The PDK used here is IHP SG13G2 with a modified .lib file: the timing, capacitance and power values were changed, while the .lef, .gds and wire RC files are unchanged. All results below are for the modified .lib, and differ from what the original PDK gives.

## config.mk

```make
export PLATFORM = ihp-sg13g2
export DESIGN_NAME = pulse_meter
export DESIGN_NICKNAME = d
export VERILOG_FILES = /design/src/rtl/pulse_meter.sv
export SDC_FILE = /design/constraint.sdc
export NUM_CORES = 1
export LEC_CHECK = 0
export BUFFER_PORTS_ARGS = -buffer_cell sg13g2_buf_1
export CORE_MARGIN = 22
export CORE_UTILIZATION = 44
export DETAILED_ROUTE_END_ITERATION = 8
export HOLD_SLACK_MARGIN = 0.12
export LIB_FILES = /design/modified/sg13g2_stdcell_typ_1p20V_25C.lib
export PLACE_DENSITY = 0.65
export SLEW_MARGIN = 20
export SYNTH_ARGS = -nofsm -noshare
export SYNTH_HDL_FRONTEND = slang
export SYNTH_SLANG_ARGS = --single-unit
```

## constraint.sdc

```tcl
create_clock -name clock -period 2 [get_ports clock]
set_input_delay 0.1 -clock clock [delete_from_list [all_inputs] [get_ports clock]]
set_output_delay 0.1 -clock clock [all_outputs]
set_load 0.02 [all_outputs]
```

## src/rtl/pulse_meter.sv

```systemverilog
// pulse_meter: synchronises an asynchronous pulse line, measures the width of
// each high pulse in clock cycles, counts accepted pulses and presents the
// result over a valid/ready handshake. All outputs come straight from flops.
module pulse_meter #(
  parameter int WIDTH_BITS = 8,
  parameter int COUNT_BITS = 8,
  parameter int MIN_WIDTH  = 2
) (
  input  logic                  clock,
  input  logic                  reset,
  input  logic                  on,
  input  logic                  signal,
  input  logic                  ready,
  output logic                  valid,
  output logic [WIDTH_BITS-1:0] width,
  output logic                  saturated,
  output logic [COUNT_BITS-1:0] count,
  output logic                  dropped,
  output logic                  busy
);

  typedef enum logic [1:0] {
    IDLE    = 2'd0,
    ARMED   = 2'd1,
    MEASURE = 2'd2,
    HOLD    = 2'd3
  } state_t;

  localparam logic [WIDTH_BITS-1:0] WMAX  = '1;
  localparam logic [WIDTH_BITS-1:0] MIN_W = WIDTH_BITS'(MIN_WIDTH);

  state_t                state;
  state_t                state_nxt;
  logic                  s1;
  logic                  s2;
  logic                  s3;
  logic                  rise;
  logic                  fall;
  logic [WIDTH_BITS-1:0] wcnt;
  logic                  sat;

  logic                  start;
  logic                  take;
  logic                  drop_set;
  logic                  drop_clr;
  logic                  valid_nxt;
  logic                  busy_nxt;

  // Saturating increment of the width counter: holds at all-ones.
  function automatic logic [WIDTH_BITS-1:0] sat_inc(input logic [WIDTH_BITS-1:0] v);
    if (v == WMAX) return v;
    return v + WIDTH_BITS'(1);
  endfunction

  // True when one more increment would overflow the width counter.
  function automatic logic at_max(input logic [WIDTH_BITS-1:0] v);
    return (v == WMAX);
  endfunction

  // Synchroniser s1->s2 plus s3 delay stage for edge detection.
  always_ff @(posedge clock) begin
    if (reset) begin
      s1 <= 1'b0;
      s2 <= 1'b0;
      s3 <= 1'b0;
    end else begin
      s1 <= signal;
      s2 <= s1;
      s3 <= s2;
    end
  end

  assign rise = s2 & ~s3;
  assign fall = ~s2 & s3;

  // State register.
  always_ff @(posedge clock) begin
    if (reset) state <= IDLE;
    else       state <= state_nxt;
  end

  // Next-state logic; disabling always wins over an edge in the same cycle.
  always_comb begin
    state_nxt = state;
    case (state)
      IDLE:    if (on && !s2) state_nxt = ARMED;
      ARMED: begin
        if (!on)       state_nxt = IDLE;
        else if (rise) state_nxt = MEASURE;
      end
      MEASURE: begin
        if (!on)       state_nxt = IDLE;
        else if (fall) state_nxt = (wcnt >= MIN_W) ? HOLD : ARMED;
      end
      HOLD:    if (valid && ready) state_nxt = on ? ARMED : IDLE;
      default: state_nxt = IDLE;
    endcase
  end

  // Output/strobe decode feeding the registered outputs.
  always_comb begin
    start     = (state == ARMED) && on && rise;
    take      = (state == MEASURE) && on && fall && (wcnt >= MIN_W);
    drop_set  = (state == HOLD) && rise;
    drop_clr  = (state != IDLE) && (state_nxt == IDLE) && !on;
    valid_nxt = (state_nxt == HOLD);
    busy_nxt  = (state_nxt == MEASURE);
  end

  // Width accumulator for the pulse in flight; reloaded on every accepted rise.
  always_ff @(posedge clock) begin
    if (start) begin
      wcnt <= WIDTH_BITS'(1);
      sat  <= 1'b0;
    end else if (state == MEASURE && s2) begin
      wcnt <= sat_inc(wcnt);
      if (at_max(wcnt)) sat <= 1'b1;
    end
  end

  // Registered outputs: handshake flags, latched result, counter, sticky drop flag.
  always_ff @(posedge clock) begin
    if (reset) begin
      valid     <= 1'b0;
      busy      <= 1'b0;
      width     <= '0;
      saturated <= 1'b0;
      count     <= '0;
      dropped   <= 1'b0;
    end else begin
      valid <= valid_nxt;
      busy  <= busy_nxt;
      if (take) begin
        width     <= wcnt;
        saturated <= sat;
        count     <= count + COUNT_BITS'(1);
      end
      if (drop_set)      dropped <= 1'b1;
      else if (drop_clr) dropped <= 1'b0;
    end
  end

endmodule
```

## ihp-sg13g2_excerpts/config.mk

```make
# Excerpt of ihp-sg13g2/config.mk
# The design's config.mk overrides what is set with ?=.
export DONT_USE_CELLS += \
sg13g2_lgcp_1 \
sg13g2_sighold \
sg13g2_slgcp_1 \
sg13g2_dfrbp_2
export IO_PLACER_V ?= Metal2
export IO_PLACER_H ?= Metal3
export CORE_MARGIN ?= 17.5
export PLACE_DENSITY ?= 0.65
export MIN_ROUTING_LAYER    ?= Metal2
export MAX_ROUTING_LAYER    ?= Metal5
```

## ihp-sg13g2_excerpts/tech.lef

```lef
# Excerpt of ihp-sg13g2/lef/sg13g2_tech.lef
LAYER Metal1
  TYPE ROUTING ;
  DIRECTION HORIZONTAL ;
  PITCH 0.42 ;
  WIDTH 0.16 ;
END Metal1
LAYER Metal2
  TYPE ROUTING ;
  DIRECTION VERTICAL ;
  PITCH 0.48 ;
  WIDTH 0.20 ;
END Metal2
LAYER Metal3
  TYPE ROUTING ;
  DIRECTION HORIZONTAL ;
  PITCH 0.42 ;
  WIDTH 0.20 ;
END Metal3
LAYER Metal4
  TYPE ROUTING ;
  DIRECTION VERTICAL ;
  PITCH 0.48 ;
  WIDTH 0.20 ;
END Metal4
LAYER Metal5
  TYPE ROUTING ;
  DIRECTION HORIZONTAL ;
  PITCH 0.42 ;
  WIDTH 0.20 ;
END Metal5
# Excerpt of ihp-sg13g2/lef/sg13g2_stdcell.lef
SITE CoreSite
  CLASS CORE ;
  SIZE 0.48 BY 3.78 ;
END CoreSite
```

## ihp-sg13g2_excerpts/setRC.tcl

```tcl
# Excerpt of ihp-sg13g2/setRC.tcl
# kohm/um and pF/um, for estimates until the routed wires are extracted.
set_layer_rc -layer Metal2 -resistance 2.53519E-03 -capacitance 1.69121E-04
set_layer_rc -layer Metal3 -resistance 1.54329E-03 -capacitance 1.82832E-04
set_layer_rc -layer Metal4 -resistance 6.31424E-04 -capacitance 1.66454E-04
set_layer_rc -layer Metal5 -resistance 6.84051E-04 -capacitance 8.57431E-05
set_wire_rc -signal -resistance 2.07259E-03 -capacitance 1.73072E-04
set_wire_rc -clock -resistance 2.48603E-03 -capacitance 1.44812E-04
```

## ihp-sg13g2_excerpts/modified/cells.lib

```liberty
/* Modified .lib (not the original IHP SG13G2 values) */
/* An excerpt, not the whole library; the values are the modified ones that the flow read. Cells:
   for some kinds of gate, the type with the most total area after synthesis of run 1. It also
   covers part of the worst setup path after synthesis of run 1. Delay tables are given for some
   arcs of that path, cut to the rows and columns near its slews and loads. Of an arc's conditions,
   only those that set its delay on the path are kept. The other tables are samples, cut to their
   first index points. Everything else is left out. */
/* /design/modified/sg13g2_stdcell_typ_1p20V_25C.lib (modified) */
library (sg13g2_stdcell_typ_1p20V_25C) {
  delay_model : table_lookup;
  capacitive_load_unit (1,pf);
  leakage_power_unit : "1pW";
  time_unit : "1ns";
  voltage_unit : "1V";
  nom_voltage : 1.2;
  power_lut_template (POWER_7x7ds1) {
    variable_1 : input_transition_time;
    variable_2 : total_output_net_capacitance;
  }
  lu_table_template (TIMING_DELAY_7x7ds1) {
    variable_1 : input_net_transition;
    variable_2 : total_output_net_capacitance;
  }
  power_lut_template (passive_POWER_7x1ds1) {
    variable_1 : input_transition_time;
  }
  cell (sg13g2_a21oi_1) {
    area : 9.072;
    cell_leakage_power : 88.1473;
    pin (Y) {
      direction : "output";
      function : "!((A1*A2)+B1)";
      timing () {
        related_pin : "A1";
        timing_sense : negative_unate;
        timing_type : combinational;
        cell_fall (TIMING_DELAY_7x7ds1) {
          index_1 ("0.0966, 0.174, 0.3294, 0.6408");
          index_2 ("0.001, 0.0234");
          values ( \
            "0.0748095, 0.192153", \
            "0.0946843, 0.232427", \
            "0.122216, 0.29621", \
            "0.160646, 0.391374" \
          );
        }
      }
    }
    pin (A1) {
      direction : "input";
      capacitance : 0.00280295;
    }
    pin (A2) {
      direction : "input";
      capacitance : 0.00283603;
    }
    pin (B1) {
      direction : "input";
      capacitance : 0.00267681;
    }
  }
  cell (sg13g2_a221oi_1) {
    area : 14.5152;
    pin (Y) {
      direction : "output";
      function : "!((A1*A2)+(B1*B2)+C1)";
      timing () {
        related_pin : "A2";
        timing_sense : negative_unate;
        timing_type : combinational;
        when : "(A1 * B1 * !B2 * !C1)";
        cell_rise (TIMING_DELAY_7x7ds1) {
          index_1 ("0.0186, 0.0966, 0.174");
          index_2 ("0.001, 0.0234");
          values ( \
            "0.129297, 0.346924", \
            "0.162288, 0.381285", \
            "0.1847, 0.406812" \
          );
        }
      }
    }
    pin (A1) {
      direction : "input";
      capacitance : 0.00275889;
    }
    pin (A2) {
      direction : "input";
      capacitance : 0.0027923;
    }
    pin (B1) {
      direction : "input";
      capacitance : 0.00271981;
    }
    pin (B2) {
      direction : "input";
      capacitance : 0.00280915;
    }
    pin (C1) {
      direction : "input";
      capacitance : 0.00265599;
    }
  }
  cell (sg13g2_and2_1) {
    area : 9.072;
    cell_leakage_power : 159.628;
    pin (X) {
      direction : "output";
      function : "(A*B)";
      timing () {
        related_pin : "A";
        timing_sense : positive_unate;
        timing_type : combinational;
        cell_rise (TIMING_DELAY_7x7ds1) {
          index_1 ("0.0186, 0.0966");
          index_2 ("0.001, 0.0234, 0.039");
          values ( \
            "0.0603307, 0.122925, 0.162694", \
            "0.0896234, 0.153103, 0.192804" \
          );
        }
      }
    }
    pin (A) {
      direction : "input";
      capacitance : 0.00246628;
    }
    pin (B) {
      direction : "input";
      capacitance : 0.00246004;
    }
  }
  cell (sg13g2_buf_1) {
    area : 7.2576;
    cell_leakage_power : 103.698;
    pin (X) {
      direction : "output";
      function : "A";
      timing () {
        related_pin : "A";
        timing_sense : positive_unate;
        timing_type : combinational;
        cell_rise (TIMING_DELAY_7x7ds1) {
          index_1 ("0.0186, 0.0966, 0.174");
          index_2 ("0.001, 0.0234");
          values ( \
            "0.0457248, 0.10609", \
            "0.0763364, 0.13729", \
            "0.095485, 0.157117" \
          );
        }
      }
    }
    pin (A) {
      direction : "input";
      capacitance : 0.00221812;
    }
  }
  cell (sg13g2_dfrbpq_1) {
    area : 48.9888;
    cell_leakage_power : 699.407;
    pin (Q) {
      direction : "output";
      function : "IQ";
      timing () {
        related_pin : "CLK";
        timing_sense : non_unate;
        timing_type : rising_edge;
        cell_fall (TIMING_DELAY_7x7ds1) {
          index_1 ("0.0186, 0.0966");
          index_2 ("0.001, 0.0234");
          values ( \
            "0.111085, 0.150565", \
            "0.138164, 0.177734" \
          );
        }
      }
    }
    pin (CLK) {
      direction : "input";
      capacitance : 0.00301895;
      internal_power () {
        rise_power (passive_POWER_7x1ds1) {
          index_1 ("0.0186, 0.0966, 0.174");
          values ( \
            "0.00938978, 0.00906142, 0.00908386" \
          );
        }
      }
    }
    pin (D) {
      direction : "input";
      capacitance : 0.00154739;
    }
    pin (RESET_B) {
      direction : "input";
      capacitance : 0.00554446;
    }
    ff (IQ,IQN) {
      clear : "RESET_B'";
      clocked_on : "CLK";
      next_state : "D";
    }
  }
  cell (sg13g2_inv_1) {
    area : 5.4432;
    cell_leakage_power : 42.8422;
    pin (Y) {
      direction : "output";
      function : "!(A)";
      timing () {
        related_pin : "A";
        timing_sense : negative_unate;
        timing_type : combinational;
        cell_rise (TIMING_DELAY_7x7ds1) {
          index_1 ("0.0186, 0.0966, 0.174");
          index_2 ("0.001, 0.0234, 0.039");
          values ( \
            "0.0228268, 0.0942356, 0.142232", \
            "0.0442151, 0.141391, 0.1913", \
            "0.0548998, 0.178743, 0.234473" \
          );
        }
      }
    }
    pin (A) {
      direction : "input";
      capacitance : 0.00217926;
    }
  }
  cell (sg13g2_mux2_1) {
    area : 18.144;
    cell_leakage_power : 194.608;
    pin (X) {
      direction : "output";
      function : "(!S*A0)+(S*A1)";
      timing () {
        related_pin : "A0";
        timing_sense : positive_unate;
        timing_type : combinational;
        cell_rise (TIMING_DELAY_7x7ds1) {
          index_1 ("0.0186, 0.0966, 0.174");
          index_2 ("0.001, 0.0234, 0.039");
          values ( \
            "0.0614324, 0.116346, 0.150862", \
            "0.0890472, 0.144219, 0.178811", \
            "0.107839, 0.163705, 0.198408" \
          );
        }
      }
    }
    pin (A0) {
      direction : "input";
      capacitance : 0.00261372;
    }
    pin (A1) {
      direction : "input";
      capacitance : 0.00271153;
    }
    pin (S) {
      direction : "input";
      capacitance : 0.00474729;
    }
  }
  cell (sg13g2_nand2_1) {
    area : 7.2576;
    cell_leakage_power : 69.8712;
    pin (Y) {
      direction : "output";
      function : "!(A*B)";
      internal_power () {
        related_pin : "B";
        rise_power (POWER_7x7ds1) {
          index_1 ("0.0186, 0.0966");
          index_2 ("0.001, 0.0234, 0.039");
          values ( \
            "0.00186061, 0.00200133, 0.00197779", \
            "0.0017151, 0.00187149, 0.00187645" \
          );
        }
      }
    }
    pin (A) {
      direction : "input";
      capacitance : 0.00204901;
    }
    pin (B) {
      direction : "input";
      capacitance : 0.00211447;
    }
  }
  cell (sg13g2_nand3_1) {
    area : 9.072;
    pin (Y) {
      direction : "output";
      function : "!(A*B*C)";
      timing () {
        related_pin : "B";
        timing_sense : negative_unate;
        timing_type : combinational;
        cell_fall (TIMING_DELAY_7x7ds1) {
          index_1 ("0.0186, 0.0966, 0.174");
          index_2 ("0.001, 0.0234, 0.039");
          values ( \
            "0.0421187, 0.149028, 0.222499", \
            "0.0626477, 0.176221, 0.250063", \
            "0.0761852, 0.201143, 0.276273" \
          );
        }
      }
    }
    pin (A) {
      direction : "input";
      capacitance : 0.00204464;
    }
    pin (B) {
      direction : "input";
      capacitance : 0.00213674;
    }
    pin (C) {
      direction : "input";
      capacitance : 0.00211521;
    }
  }
  cell (sg13g2_nor2_1) {
    area : 7.2576;
    cell_leakage_power : 92.8743;
    pin (Y) {
      direction : "output";
      function : "!(A+B)";
      internal_power () {
        related_pin : "B";
        rise_power (POWER_7x7ds1) {
          index_1 ("0.0186, 0.0966");
          index_2 ("0.001, 0.0234");
          values ( \
            "0.00150292, 0.00178403", \
            "0.00144679, 0.0016136" \
          );
        }
      }
    }
    pin (A) {
      direction : "input";
      capacitance : 0.00319271;
    }
    pin (B) {
      direction : "input";
      capacitance : 0.00306501;
    }
  }
  cell (sg13g2_nor4_2) {
    area : 21.7728;
    pin (Y) {
      direction : "output";
      function : "!(A+B+C+D)";
      timing () {
        related_pin : "B";
        timing_sense : negative_unate;
        timing_type : combinational;
        cell_rise (TIMING_DELAY_7x7ds1) {
          index_1 ("0.0186, 0.0966");
          index_2 ("0.001, 0.0468");
          values ( \
            "0.110658, 0.396457", \
            "0.137043, 0.424224" \
          );
        }
      }
    }
    pin (A) {
      direction : "input";
      capacitance : 0.00604682;
    }
    pin (B) {
      direction : "input";
      capacitance : 0.00600302;
    }
    pin (C) {
      direction : "input";
      capacitance : 0.00595566;
    }
    pin (D) {
      direction : "input";
      capacitance : 0.00581067;
    }
  }
  cell (sg13g2_o21ai_1) {
    area : 9.072;
    cell_leakage_power : 116.509;
    pin (Y) {
      direction : "output";
      function : "!((A1+A2)*B1)";
      timing () {
        related_pin : "A1";
        timing_sense : negative_unate;
        timing_type : combinational;
        cell_rise (TIMING_DELAY_7x7ds1) {
          index_1 ("0.0186, 0.0966, 0.174");
          index_2 ("0.001, 0.0234");
          values ( \
            "0.0668415, 0.223627", \
            "0.0953483, 0.256032", \
            "0.113884, 0.283765" \
          );
        }
      }
    }
    pin (A1) {
      direction : "input";
      capacitance : 0.00269724;
    }
    pin (A2) {
      direction : "input";
      capacitance : 0.00267248;
    }
    pin (B1) {
      direction : "input";
      capacitance : 0.0025677;
    }
  }
  cell (sg13g2_or2_1) {
    area : 9.072;
    cell_leakage_power : 149.363;
    pin (X) {
      direction : "output";
      function : "(A+B)";
      timing () {
        related_pin : "A";
        timing_sense : positive_unate;
        timing_type : combinational;
        cell_fall (TIMING_DELAY_7x7ds1) {
          index_1 ("0.0186, 0.0966, 0.174");
          index_2 ("0.001, 0.0234");
          values ( \
            "0.107565, 0.182556", \
            "0.141622, 0.217567", \
            "0.16541, 0.243308" \
          );
        }
      }
    }
    pin (A) {
      direction : "input";
      capacitance : 0.00222187;
    }
    pin (B) {
      direction : "input";
      capacitance : 0.00206741;
    }
  }
  cell (sg13g2_tiehi) {
    area : 7.2576;
    cell_leakage_power : 54.0015;
    pin (L_HI) {
      direction : "output";
      function : "1";
    }
  }
  cell (sg13g2_xnor2_1) {
    area : 14.5152;
    cell_leakage_power : 183.081;
    pin (Y) {
      direction : "output";
      function : "!(A^B)";
      timing () {
        related_pin : "A";
        timing_sense : non_unate;
        timing_type : combinational;
        cell_rise (TIMING_DELAY_7x7ds1) {
          index_1 ("0.0186, 0.0966");
          index_2 ("0.001, 0.0234, 0.039");
          values ( \
            "0.0582038, 0.199464, 0.295691", \
            "0.0876734, 0.233884, 0.330501" \
          );
        }
      }
    }
    pin (A) {
      direction : "input";
      capacitance : 0.00444121;
    }
    pin (B) {
      direction : "input";
      capacitance : 0.00401976;
    }
  }
}
```

# results with the modified .lib
== Yosys cells after proc, flatten, opt, wreduce, memory -nomap -nowiden ==
Index checks and enable logic that the tools add are counted.
Cells by class
  add/sub/neg operators: 2
  $lt $le $gt $ge: 1
  eq/ne operators: 7
  multiplexer cells: 15
  bitwise gates (word level): 4
  reduce and logical (&&, ||, !) cells: 19
Operator list (count)
  adder 8 x 1 -> 8 bit, second input constant: 2
  2-to-1 mux 2 bit: 7
  logical AND 1 bit: 11
  equality test 2 bit, second input constant: 4
  equality test 8 bit, second input constant: 1
  >= comparator 8 x 2 -> 1 bit, second input constant: 1
  2-to-1 mux 8 bit: 1
  one-hot mux 2 bit (4 select lines): 1
  2-to-1 mux 1 bit: 6
  zero test 2 bit: 2
  AND reduction 2 bit: 2
  nonzero test 2 bit: 2
  bitwise AND 1 bit: 2
  equality test 2 x 1 -> 1 bit, second input constant: 1
  zero test 1 bit: 2
  != test 2 bit, second input constant: 1
  NOT 1 bit: 2
Storage, ports and cells
  register bits after elaboration: 34
  bits of input ports: 5
  output and inout port bits: 20
  logic and storage cells: 60

== Longest topological paths before layout ==
Gate-level depths: netlist of run 1.
  depth in word-level cells: 10
  mapped depth: 7
  mapped depth without buffers: 5

== Worst setup path before layout of run 1 ==
No wires, ideal clock.
  path kind: register to register
  start point: reg wcnt[3]
  end point: reg dropped
  library setup time: 0.087 ns
  arrival: 0.803 ns
  slack: 1.110 ns
  cell stages (with the launch flop): 6
  buffers on the path: 0
  cell sequence: dfrbpq_1 > nor4_2 > nand3_1 > a221oi_1 > a21oi_1 > or2_1
On the way
  longest elaborated chain between the ends: 9
Ends and longest elaborated chain
  from (decl): line 39  | logic [WIDTH_BITS-1:0] wcnt;
  from (signal assigned): line 116  | wcnt <= sat_inc(wcnt);
  >= comparator 8 x 2 -> 1 bit: line 93  | else if (fall) state_nxt = (wcnt >= MIN_W) ? HOLD : ARMED;
  2-to-1 mux 2 bit (2 in a row): line 93
  2-to-1 mux 2 bit: line 92  | if (!on) state_nxt = IDLE;
  one-hot mux 2 bit (4 select lines): line 85  | case (state)
  zero test 2 bit: line 105  | drop_clr = (state != IDLE) && (state_nxt == IDLE) && !on;
  logical AND 1 bit (2 in a row): line 105
  nonzero test 2 bit (no line)
  to (signal assigned): line 129  | dropped <= 1'b0;
  to (signal assigned): line 138  | if (drop_set) dropped <= 1'b1;
  to (signal assigned): line 139  | else if (drop_clr) dropped <= 1'b0;
  to (decl): line 18  | output logic dropped,
No other way between the ends.
A chain may end at the register's enable or synchronous reset.

== Final worst setup path of run 1 ==
  start point: reg state[1]
  end point: reg width[4]
On the way
  longest elaborated chain between the ends: 4
Ends and longest elaborated chain
  from (decl): line 32  | state_t state;
  from (signal assigned): line 79  | else state <= state_nxt;
  equality test 2 bit: line 103  | take = (state == MEASURE) && on && fall && (wcnt >= MIN_W);
  logical AND 1 bit (3 in a row): line 103
  to (signal assigned): line 134  | width <= wcnt;
  to (decl): line 15  | output logic [WIDTH_BITS-1:0] width,
No other way between the ends.

== The excerpt's cells in the synthesized netlist of run 1 ==
Cells by type
  dfrbpq_1: count 34, total area 1665.6 µm²
  nand2_1: count 22, total area 159.7 µm²
  nor2_1: count 21, total area 152.4 µm²
  a21oi_1: count 13, total area 117.9 µm²
  and2_1: count 10, total area 90.7 µm²
  xnor2_1: count 4, total area 58.1 µm²
  o21ai_1: count 6, total area 54.4 µm²
  nand3_1: count 5, total area 45.4 µm²
  nor4_2: count 2, total area 43.5 µm²
  mux2_1: count 2, total area 36.3 µm²
  inv_1: count 6, total area 32.7 µm²
  buf_1: count 4, total area 29.0 µm²
  a221oi_1: count 1, total area 14.5 µm²
  or2_1: count 1, total area 9.1 µm²
  tiehi: count 1, total area 7.3 µm²
  types not in the excerpt (15): count 40, total area 437.2 µm²
  total: count 172, total area 2953.8 µm²

== Slew, load and delay along the worst setup path after synthesis of run 1 ==
No wires, ideal clock.
Launch
  path kind: register to register
  clock arrival at the launching flip-flop: 0.0000 ns
Arcs
  dfrbpq_1: pins CLK -> Q, transitions rise -> fall, input transition 0.0000 ns, load 0.0167 pF, arc delay 0.1322 ns
  nor4_2: pins B -> Y, transitions fall -> rise, input transition 0.0428 ns, load 0.0043 pF, arc delay 0.1394 ns
  nand3_1: pins B -> Y, transitions rise -> fall, input transition 0.1044 ns, load 0.0028 pF, arc delay 0.0730 ns
  a221oi_1: pins A2 -> Y, transitions fall -> rise, input transition 0.0453 ns, load 0.0091 pF, arc delay 0.2193 ns
  a21oi_1: pins A1 -> Y, transitions rise -> fall, input transition 0.1983 ns, load 0.0022 pF, arc delay 0.1069 ns
  or2_1: pins A -> X, transitions fall -> fall, input transition 0.0707 ns, load 0.0016 pF, arc delay 0.1322 ns
At the end point
  arrival: 0.8030 ns
  data required time: 1.9131 ns
  slack: 1.1101 ns

# results with the modified .lib
==> results.yml, run 1 <==
floorplan:
  nWellTaps: 0
  initial_utilization: 0.456
  die_area_um2: 15900
  rows: 21
  num_io_pins: 25
  die_h_um: 126
  core_area_um2: 6480
  die_x_um: 126
sta:
  final_max_slew_viol_count: 0
  clock_skew_ns: 0.00278
  hold_ws_ns: 0.171
  worst_slew_margin_rel: 0.888
  drv_fanout: 0
  tightest_slew_ns: 0.282
  hold_viol: 0
  grt_setup_unrepaired: "false"
  period_share: 0.561
  period_minus_slack_ns: 1.12
  tns_ns: 0
  max_freq_ghz: 0.891
  fin_ws_ns: 0.877
  setup_violations: 0
cells_and_area:
  drive_gt1_frac: 0.0847
  layout.nets: 249
  syn_to_final_growth_pct: 22.4
  final_cell_area_um2: 3610
  num_antenna_cells: 0
clock_tree:
  cts_tree: "done"
  root_buffer: "buf_4"
  cts_max_path_buffers: 2
  clock_latency_ns: 0.20
  cts.sinks: 34
  clk_pin_slew_ns: 0.04
  cts_setup_buffers: 0
  htree_levels: 3
  numCtsBuffers: 9
worst_hold_path:
  hold_path.class: "input pin to flip-flop"
  min-delay-start: "ready"
logic_synthesis:
  synthCells: 172
  ys_seq_area_frac: 0.564
  synth_top_cell_by_area: "dfrbpq_1"
  synth_flop_cell: "dfrbpq_1"
  syn_area_per_cell_um2: 17.2
  netlist_area_um2: 2950
  yosys_warnings: 1
  synth_cell_type_count: 30
  synth_top_area_frac: 0.564
  synth_seq_cells: 34
  synth.area.top_cells: "dfrbpq_1, nand2_1, nor2_1"
route:
  wl_metal3_um: 2070
  vias_per_cell: 4.91
  drt_iter0_drc: 33
  drt-metal2-wl_um: 2340
  drc: 0
  dr_wl_metal4_um: 19
  drtPass1Iterations: 4
  vias: 1218
  ant_nets: 0
  routedWlPerCell_um: 17.9
  wl_um: 4430
  top_layer: "Metal4"
setup_path:
  cp-startpoint: "state[1]$_SDFF_PP0_"
  crit_required_ns: 2.11
  endpoint_kind: "flip-flop"
  cp_max_fo: 8
  reg2reg_slack_ns: 0.88
  crit_arrival_ns: 1.24
  start_kind: "flip-flop"
  r2r-start: "state[1]$_SDFF_PP0_"
  crit_type: "flip-flop to flip-flop"
grt:
  antenna_found_initial: 0
  grt_start_max_net_pins: 9
  grt_pass1_wl_um: 7600
  grt_pass1_vias: 1286
  track_usage: 0.0433
  overflow: 0
place:
  io_buffers: 24
  dp_slack_ns: 0.881
  dp_hpwl_um: 3430
  place_congestion: 0.493
  postPlaceCellArea_um2: 3360
job:
  cap_violations: 0
power_and_ir_drop:
  power_density_nw_per_um2: 379
  p_leak_nw: 186
  ir_drop_uv: 1760
run_status:
  status: "completed"
-- Yosys cell counts, types with 2 or more instances --
| master | instances |
|---|---|
| a21oi_1 | 13 |
| a22oi_1 | 2 |
| and2_1 | 10 |
| and3_2 | 2 |
| buf_1 | 4 |
| dfrbpq_1 | 34 |
| inv_1 | 6 |
| mux2_1 | 2 |
| nand2_1 | 22 |
| nand2b_1 | 2 |
| nand3_1 | 5 |
| nand4_1 | 3 |
| nor2_1 | 21 |
| nor2b_1 | 9 |
| nor3_1 | 10 |
| nor4_2 | 2 |
| o21ai_1 | 6 |
| xnor2_1 | 4 |
| xor2_1 | 4 |
-- placed cells by master, fill, tap and decap left out --
cell           instances
a22oi_1                2
and3_1                 1
a221oi_1               1
xor2_1                 4
xnor2_1                4
nor3_2                 1
nor3_1                10
buf_4                 15
nand2_1               22
a21o_1                 1
inv_1                  6
nand2b_1               2
mux2_1                 2
nand4_1                3
tiehi                 34
or2_1                  1
nand3b_1               1
nor4_1                 1
nand2_2                1
and2_1                10
and3_2                 2
a21oi_1               13
nor2b_1                9
buf_1                 32
o21ai_1                6
nor4_2                 2
dlygate4sd3_1          2
dfrbpq_1              34
nand3_1                5
nor2_1                21
-- worst paths after layout --
kind / end / cells after the start
worst max-delay path: width[4]$_SDFFE_PP0P_ / 8
worst min-delay path: busy$_SDFF_PP0_ / 5
worst max register to register: width[4]$_SDFFE_PP0P_ / 8
worst min register to register: s2$_SDFF_PP0_ / 1
-- stage by stage --
step                      std cells   util  power [W]
after floorplan                 205      -   0.000902
after global placement          231  0.519   0.000923
after detailed placement        231  0.519   0.000925
after CTS                       248  0.558    0.00138
after global routing            248  0.558    0.00143
final                           248  0.558    0.00137
-- critical path: stages (launching register included) --
cell,delay [ns]
dfrbpq_1,0.14
buf_1,0.13
nor2b_1,0.14
and3_2,0.17
buf_1,0.14
nand2_2,0.06
buf_1,0.11
a22oi_1,0.11
nor2_1,0.05
-- cell type report --
| class | instances | area (um2) |
|---|---|---|
| clock buffer | 15 | 218 |
| fill | 368 | 2860 |
| inverter | 6 | 32.7 |
| multi-input combinational | 125 | 1190 |
| sequential | 34 | 1670 |
| tie | 34 | 247 |
| timing repair buffer | 34 | 265 |
-- report_power, final --
part,internal [W],total [W],switching [W]
combinational,0.0000282,0.0000701,0.0000419
clock,0.000283,0.000450,0.000166
sequential,0.000819,0.000849,0.0000308
total,0.00113,0.00137,0.000239
-- routing by layer --
metal | GRT usage | vias to the layer above
Metal5 | 0 | -
Metal4 | 0 | 0
Metal3 | 0.0716 | 4
Metal2 | 0.106 | 494
Metal1 | - | 720
-- flip-flops by register name, indices dropped and copies added, names as in the netlist --
signal     cells
dropped        1
saturated      1
count          8
s2             1
s3             1
busy           1
valid          1
state          2
sat            1
s1             1
wcnt           8
width          8
-- cell families after synthesis --
logic type | share of synthesized area
and+or+nand+nor | 0.275
DFF | 0.564
AOI/OAI and AO/OA | 0.0749
buffers and inverters | 0.0319
xor gates and xnor gates | 0.0393
muxes | 0.0123
other | 0.00246
-- what timing repair did --
item,CTS,global route
hold endpoints to repair,4,0
resized for setup,0,0
hold buffers,2,0
Note: power is estimated with default switching activity, not from simulation.
==> inputs of run 2 (changes only) <==
==> constraint.sdc (replaced) <==
create_clock -name clock -period 1.2 [get_ports clock]
set_input_delay 0.06 -clock clock [delete_from_list [all_inputs] [get_ports clock]]
set_output_delay 0.06 -clock clock [all_outputs]
set_load 0.02 [all_outputs]
# results with the modified .lib
==> results.yml, run 2 (synthesized netlist as in run 1, its figures left out) <==
run_status:
  status: "completed"
floorplan:
  die_area_um2: 15900
  core_area_um2: 6480
  num_io_pins: 25
  initial_utilization: 0.456
  die_h_um: 126
  nWellTaps: 0
  rows: 21
  die_x_um: 126
place:
  postPlaceCellArea_um2: 3360
  io_buffers: 24
  dp_slack_ns: 0.223
  dp_hpwl_um: 3620
  place_congestion: 0.495
sta:
  worst_slew_margin_rel: 0.900
  max_freq_ghz: 1.02
  period_minus_slack_ns: 0.981
  drv_fanout: 0
  tightest_slew_ns: 0.251
  fin_ws_ns: 0.219
  setup_violations: 0
  hold_viol: 0
  final_max_slew_viol_count: 0
  grt_setup_unrepaired: "false"
  clock_skew_ns: 0.00493
  tns_ns: 0
  period_share: 0.818
clock_tree:
  cts.sinks: 34
  cts_max_path_buffers: 2
  htree_levels: 3
  clk_pin_slew_ns: 0.04
  clock_latency_ns: 0.21
  numCtsBuffers: 9
  root_buffer: "buf_4"
  cts_setup_buffers: 0
  cts_tree: "done"
setup_path:
  crit_arrival_ns: 1.11
  start_kind: "flip-flop"
  crit_type: "flip-flop to flip-flop"
  cp-startpoint: "wcnt[3]$_SDFFE_PP0P_"
  cp_max_fo: 5
  r2r-start: "wcnt[3]$_SDFFE_PP0P_"
  crit_required_ns: 1.32
  endpoint_kind: "flip-flop"
route:
  vias_per_cell: 5.12
  drt_iter0_drc: 50
  wl_metal3_um: 2210
  vias: 1270
  dr_wl_metal4_um: 99
  drtPass1Iterations: 4
  drt-metal2-wl_um: 2450
  drc: 0
  top_layer: "Metal4"
  wl_um: 4750
  ant_nets: 0
  routedWlPerCell_um: 19.2
cells_and_area:
  reg.largest.list: "count: 8 flops, wcnt: 8 flops, width: 8 flops"
  fillCellCount: 371
  layout.nets: 249
  num_antenna_cells: 0
  syn_to_final_growth_pct: 22.4
  drive_gt1_frac: 0.0847
  fin_util: 0.558
  mostFrequentLayoutCells: "dfrbpq_1, tiehi, buf_1"
  final_cell_area_um2: 3610
grt:
  antenna_found_initial: 0
  grt_pass1_wl_um: 7850
  overflow: 0
  grt_pass1_vias: 1317
  grt_start_max_net_pins: 9
  track_usage: 0.0459
job:
  cap_violations: 0
worst_hold_path:
  hold_path.class: "input pin to flip-flop"
  min-delay-start: "ready"
power_and_ir_drop:
  power.total_w: 0.00230
  p_leak_nw: 185
  ir_drop_uv: 4190
  power_density_nw_per_um2: 637
run 2: what timing repair did:
action	CTS	global route
hold buffers	2	0
gates resized for setup	0	0
endpoints found under the hold margin	3	0
run 2: layout make-up:
| type | count | area (um2) | share of cell area |
|---|---|---|---|
| clock buffers | 15 | 218 | 0.0602 |
| inverters | 6 | 32.7 | 0.00904 |
| multi-input cells | 125 | 1190 | 0.328 |
| flip-flops and latches | 34 | 1670 | 0.461 |
| tie cells | 34 | 247 | 0.0683 |
| repair buffers | 34 | 265 | 0.0733 |
run 2: path summary, 6_finish.rpt:
kind | end | slack (ns) | cells past startpoint
max reg2reg | dropped$_SDFFE_PP0P_ | 0.22 | 5
min reg2reg | s2$_SDFF_PP0_ | 0.21 | 1
min | busy$_SDFF_PP0_ | 0.13 | 5
max | dropped$_SDFFE_PP0P_ | 0.22 | 5
run 2: power breakdown:
group | switching [W] | internal [W]
sequential | 0.0000487 | 0.00136
clock | 0.000296 | 0.000472
combinational | 0.0000750 | 0.0000472
total | 0.000420 | 0.00188
run 2: layer usage:
layer / vias to the layer above / track usage
Metal4: 0 / 0.000298
Metal2: 532 / 0.112
Metal3: 22 / 0.0761
Metal1: 716 / -
Metal5: - / 0
run 2: stage by stage:
stage               hold slack (ns)  std cells
floorplan                     0.142        205
finish                        0.134        248
global route                  0.156        248
CTS                           0.144        248
global placement              0.197        231
detailed placement            0.201        231
run 2: worst max-delay path, cell delays in order, from the launching register on:
cell and delay, ns:
dfrbpq_1 0.16, nor4_2 0.16, nand3_1 0.09, a221oi_1 0.25, a21oi_1 0.11, or2_1 0.14
==> inputs of run 3 (changes only) <==
--- a/config.mk
+++ b/config.mk
@@ -11,7 +11,7 @@
 export DETAILED_ROUTE_END_ITERATION = 8
 export HOLD_SLACK_MARGIN = 0.12
 export LIB_FILES = /design/modified/sg13g2_stdcell_typ_1p20V_25C.lib
-export PLACE_DENSITY = 0.65
+export PLACE_DENSITY = 0.68
 export SLEW_MARGIN = 20
 export SYNTH_ARGS = -nofsm -noshare
 export SYNTH_HDL_FRONTEND = slang
==> constraint.sdc (replaced) <==
create_clock -name clock -period 0.88 [get_ports clock]
set_input_delay 0.044 -clock clock [delete_from_list [all_inputs] [get_ports clock]]
set_output_delay 0.044 -clock clock [all_outputs]
set_load 0.02 [all_outputs]
# results with the modified .lib
==> results.yml, run 3 (synthesized netlist as in run 1, its figures left out) <==
power_and_ir_drop:
  power_density_nw_per_um2: 822
  p_leak_nw: 174
  ir_drop_uv: 4920
route:
  vias_per_cell: 4.82
  drt_iter0_drc: 61
  wl_metal3_um: 2190
  dr_wl_metal4_um: 44
  routedWlPerCell_um: 18.8
  vias: 1310
  ant_nets: 0
  drt-metal2-wl_um: 2880
  top_layer: "Metal4"
  drtPass1Iterations: 4
  wl_um: 5120
  drc: 0
floorplan:
  die_x_um: 126
  rows: 21
  nWellTaps: 0
  num_io_pins: 25
  die_area_um2: 15900
  core_area_um2: 6480
  initial_utilization: 0.456
  die_h_um: 126
setup_path:
  crit_required_ns: 1.00
  reg2reg_slack_ns: -0.01
  endpoint_kind: "flip-flop"
  cp_max_fo: 2
  endpoint: "dropped$_SDFFE_PP0P_"
  reg2reg_to: "dropped$_SDFFE_PP0P_"
  start_kind: "flip-flop"
  reg2regPathDepth: 5
  r2r-start: "wcnt[7]$_SDFFE_PP0P_"
  crit_type: "flip-flop to flip-flop"
  crit_arrival_ns: 1.01
  cp-startpoint: "wcnt[7]$_SDFFE_PP0P_"
job:
  cap_violations: 0
cells_and_area:
  final_common_cell: "buf_1"
  multi_input_area_um2: 1240
  seqCellArea_um2: 1670
  syn_to_final_growth_pct: 32.4
  drive_gt1_frac: 0.165
  reg.largest.list: "count: 8 flops, wcnt: 8 flops, width: 8 flops"
  layout.nets: 273
  fillCellCount: 356
  mostFrequentLayoutCells: "buf_1, tiehi, dfrbpq_1"
  fin_cells: 272
  num_antenna_cells: 0
place:
  dp_hpwl_um: 3990
  io_buffers: 24
  place_congestion: 0.484
  dp_slack_ns: -0.0397
  dp.cells: 251
worst_hold_path:
  hold_path.class: "input pin to flip-flop"
clock_tree:
  cts.sinks: 34
  clock_latency_ns: 0.21
  numCtsBuffers: 9
  cts_tree: "done"
  htree_levels: 3
  clk_pin_slew_ns: 0.04
  cts_max_path_buffers: 2
  root_buffer: "buf_4"
grt:
  track_usage: 0.0478
  grt_pass1_vias: 1399
  grt_pass1_wl_um: 8160
  antenna_found_initial: 0
  overflow: 0
  grt_start_max_net_pins: 9
sta:
  clock_skew_ns: 0.00257
  grt_setup_unrepaired: "true"
  period_minus_slack_ns: 0.892
  tightest_slew_ns: 0.167
  period_share: 1.01
  hold_viol: 0
  drv_fanout: 0
  worst_slew_margin_rel: 0.933
  final_max_slew_viol_count: 0
  setup_violations: 1
  fin_ws_ns: -0.0124
  max_freq_ghz: 1.12
run_status:
  status: "complete, but fails checks"
  violations: "setup timing"
## run 3: stage by stage
stage | hold WS, ns | power, W | setup TNS (ns) | cell area (um2) | utilization
floorplan | 0.126 | 0.00205 | 0 | 3190 | -
global placement | 0.179 | 0.00214 | -0.00486 | 3540 | 0.546
detailed placement | 0.182 | 0.00215 | -0.0570 | 3540 | 0.546
CTS | 0.154 | 0.00323 | -0.0346 | 3850 | 0.595
global route | 0.171 | 0.00335 | -0.270 | 3910 | 0.604
finish | 0.164 | 0.00322 | -0.0124 | 3910 | 0.604
## run 3: cell type report
class                           count  share of cell area
Tie cell                           34              0.0631
Clock buffer                       15              0.0557
Inverter                            6             0.00881
Sequential cell                    34               0.427
Timing Repair Buffer               58               0.129
Multi-Input combinational cell    125               0.316
## run 3: timing repair
| item | 4_1_cts | 5_1_grt |
|---|---|---|
| setup buffers | 2 | 1 |
| setup endpoints to repair | 4 | 27 |
| hold endpoints to repair | 4 | 0 |
| hold buffers | 3 | 0 |
| resized for setup | 6 | 14 |
| pin swaps | 7 | 6 |
## run 3: worst min-delay path by stage
stage            from          endpoint  slack (ns)  depth (start not counted)
5_1_grt            on  valid$_SDFF_PP0_        0.17                          4
2_1_floorplan  signal     s1$_SDFF_PP0_        0.13                          1
3_3_place_gp   signal     s1$_SDFF_PP0_        0.18                          2
4_1_cts            on  valid$_SDFF_PP0_        0.15                          4
3_5_place_dp   signal     s1$_SDFF_PP0_        0.18                          2
6_report           on  valid$_SDFF_PP0_        0.16                          4
## run 3: report_power, final
part / switching (W) / internal [W]
Combinational: 0.000148 / 0.000111
Clock: 0.000404 / 0.000643
Sequential: 0.0000458 / 0.00186
## run 3: per-layer routing
metal   vias to the layer above  GRT usage
Metal2                      537      0.122
Metal4                        0          0
Metal5                        -          0
Metal1                      762          -
Metal3                       11     0.0748
## run 3: critical path, stage by stage, from the launching register on
cell	delay (ns)
dfrbpq_2	0.14
nor4_2	0.15
nand3_1	0.09
a221oi_1	0.20
a21oi_1	0.11
or2_1	0.12
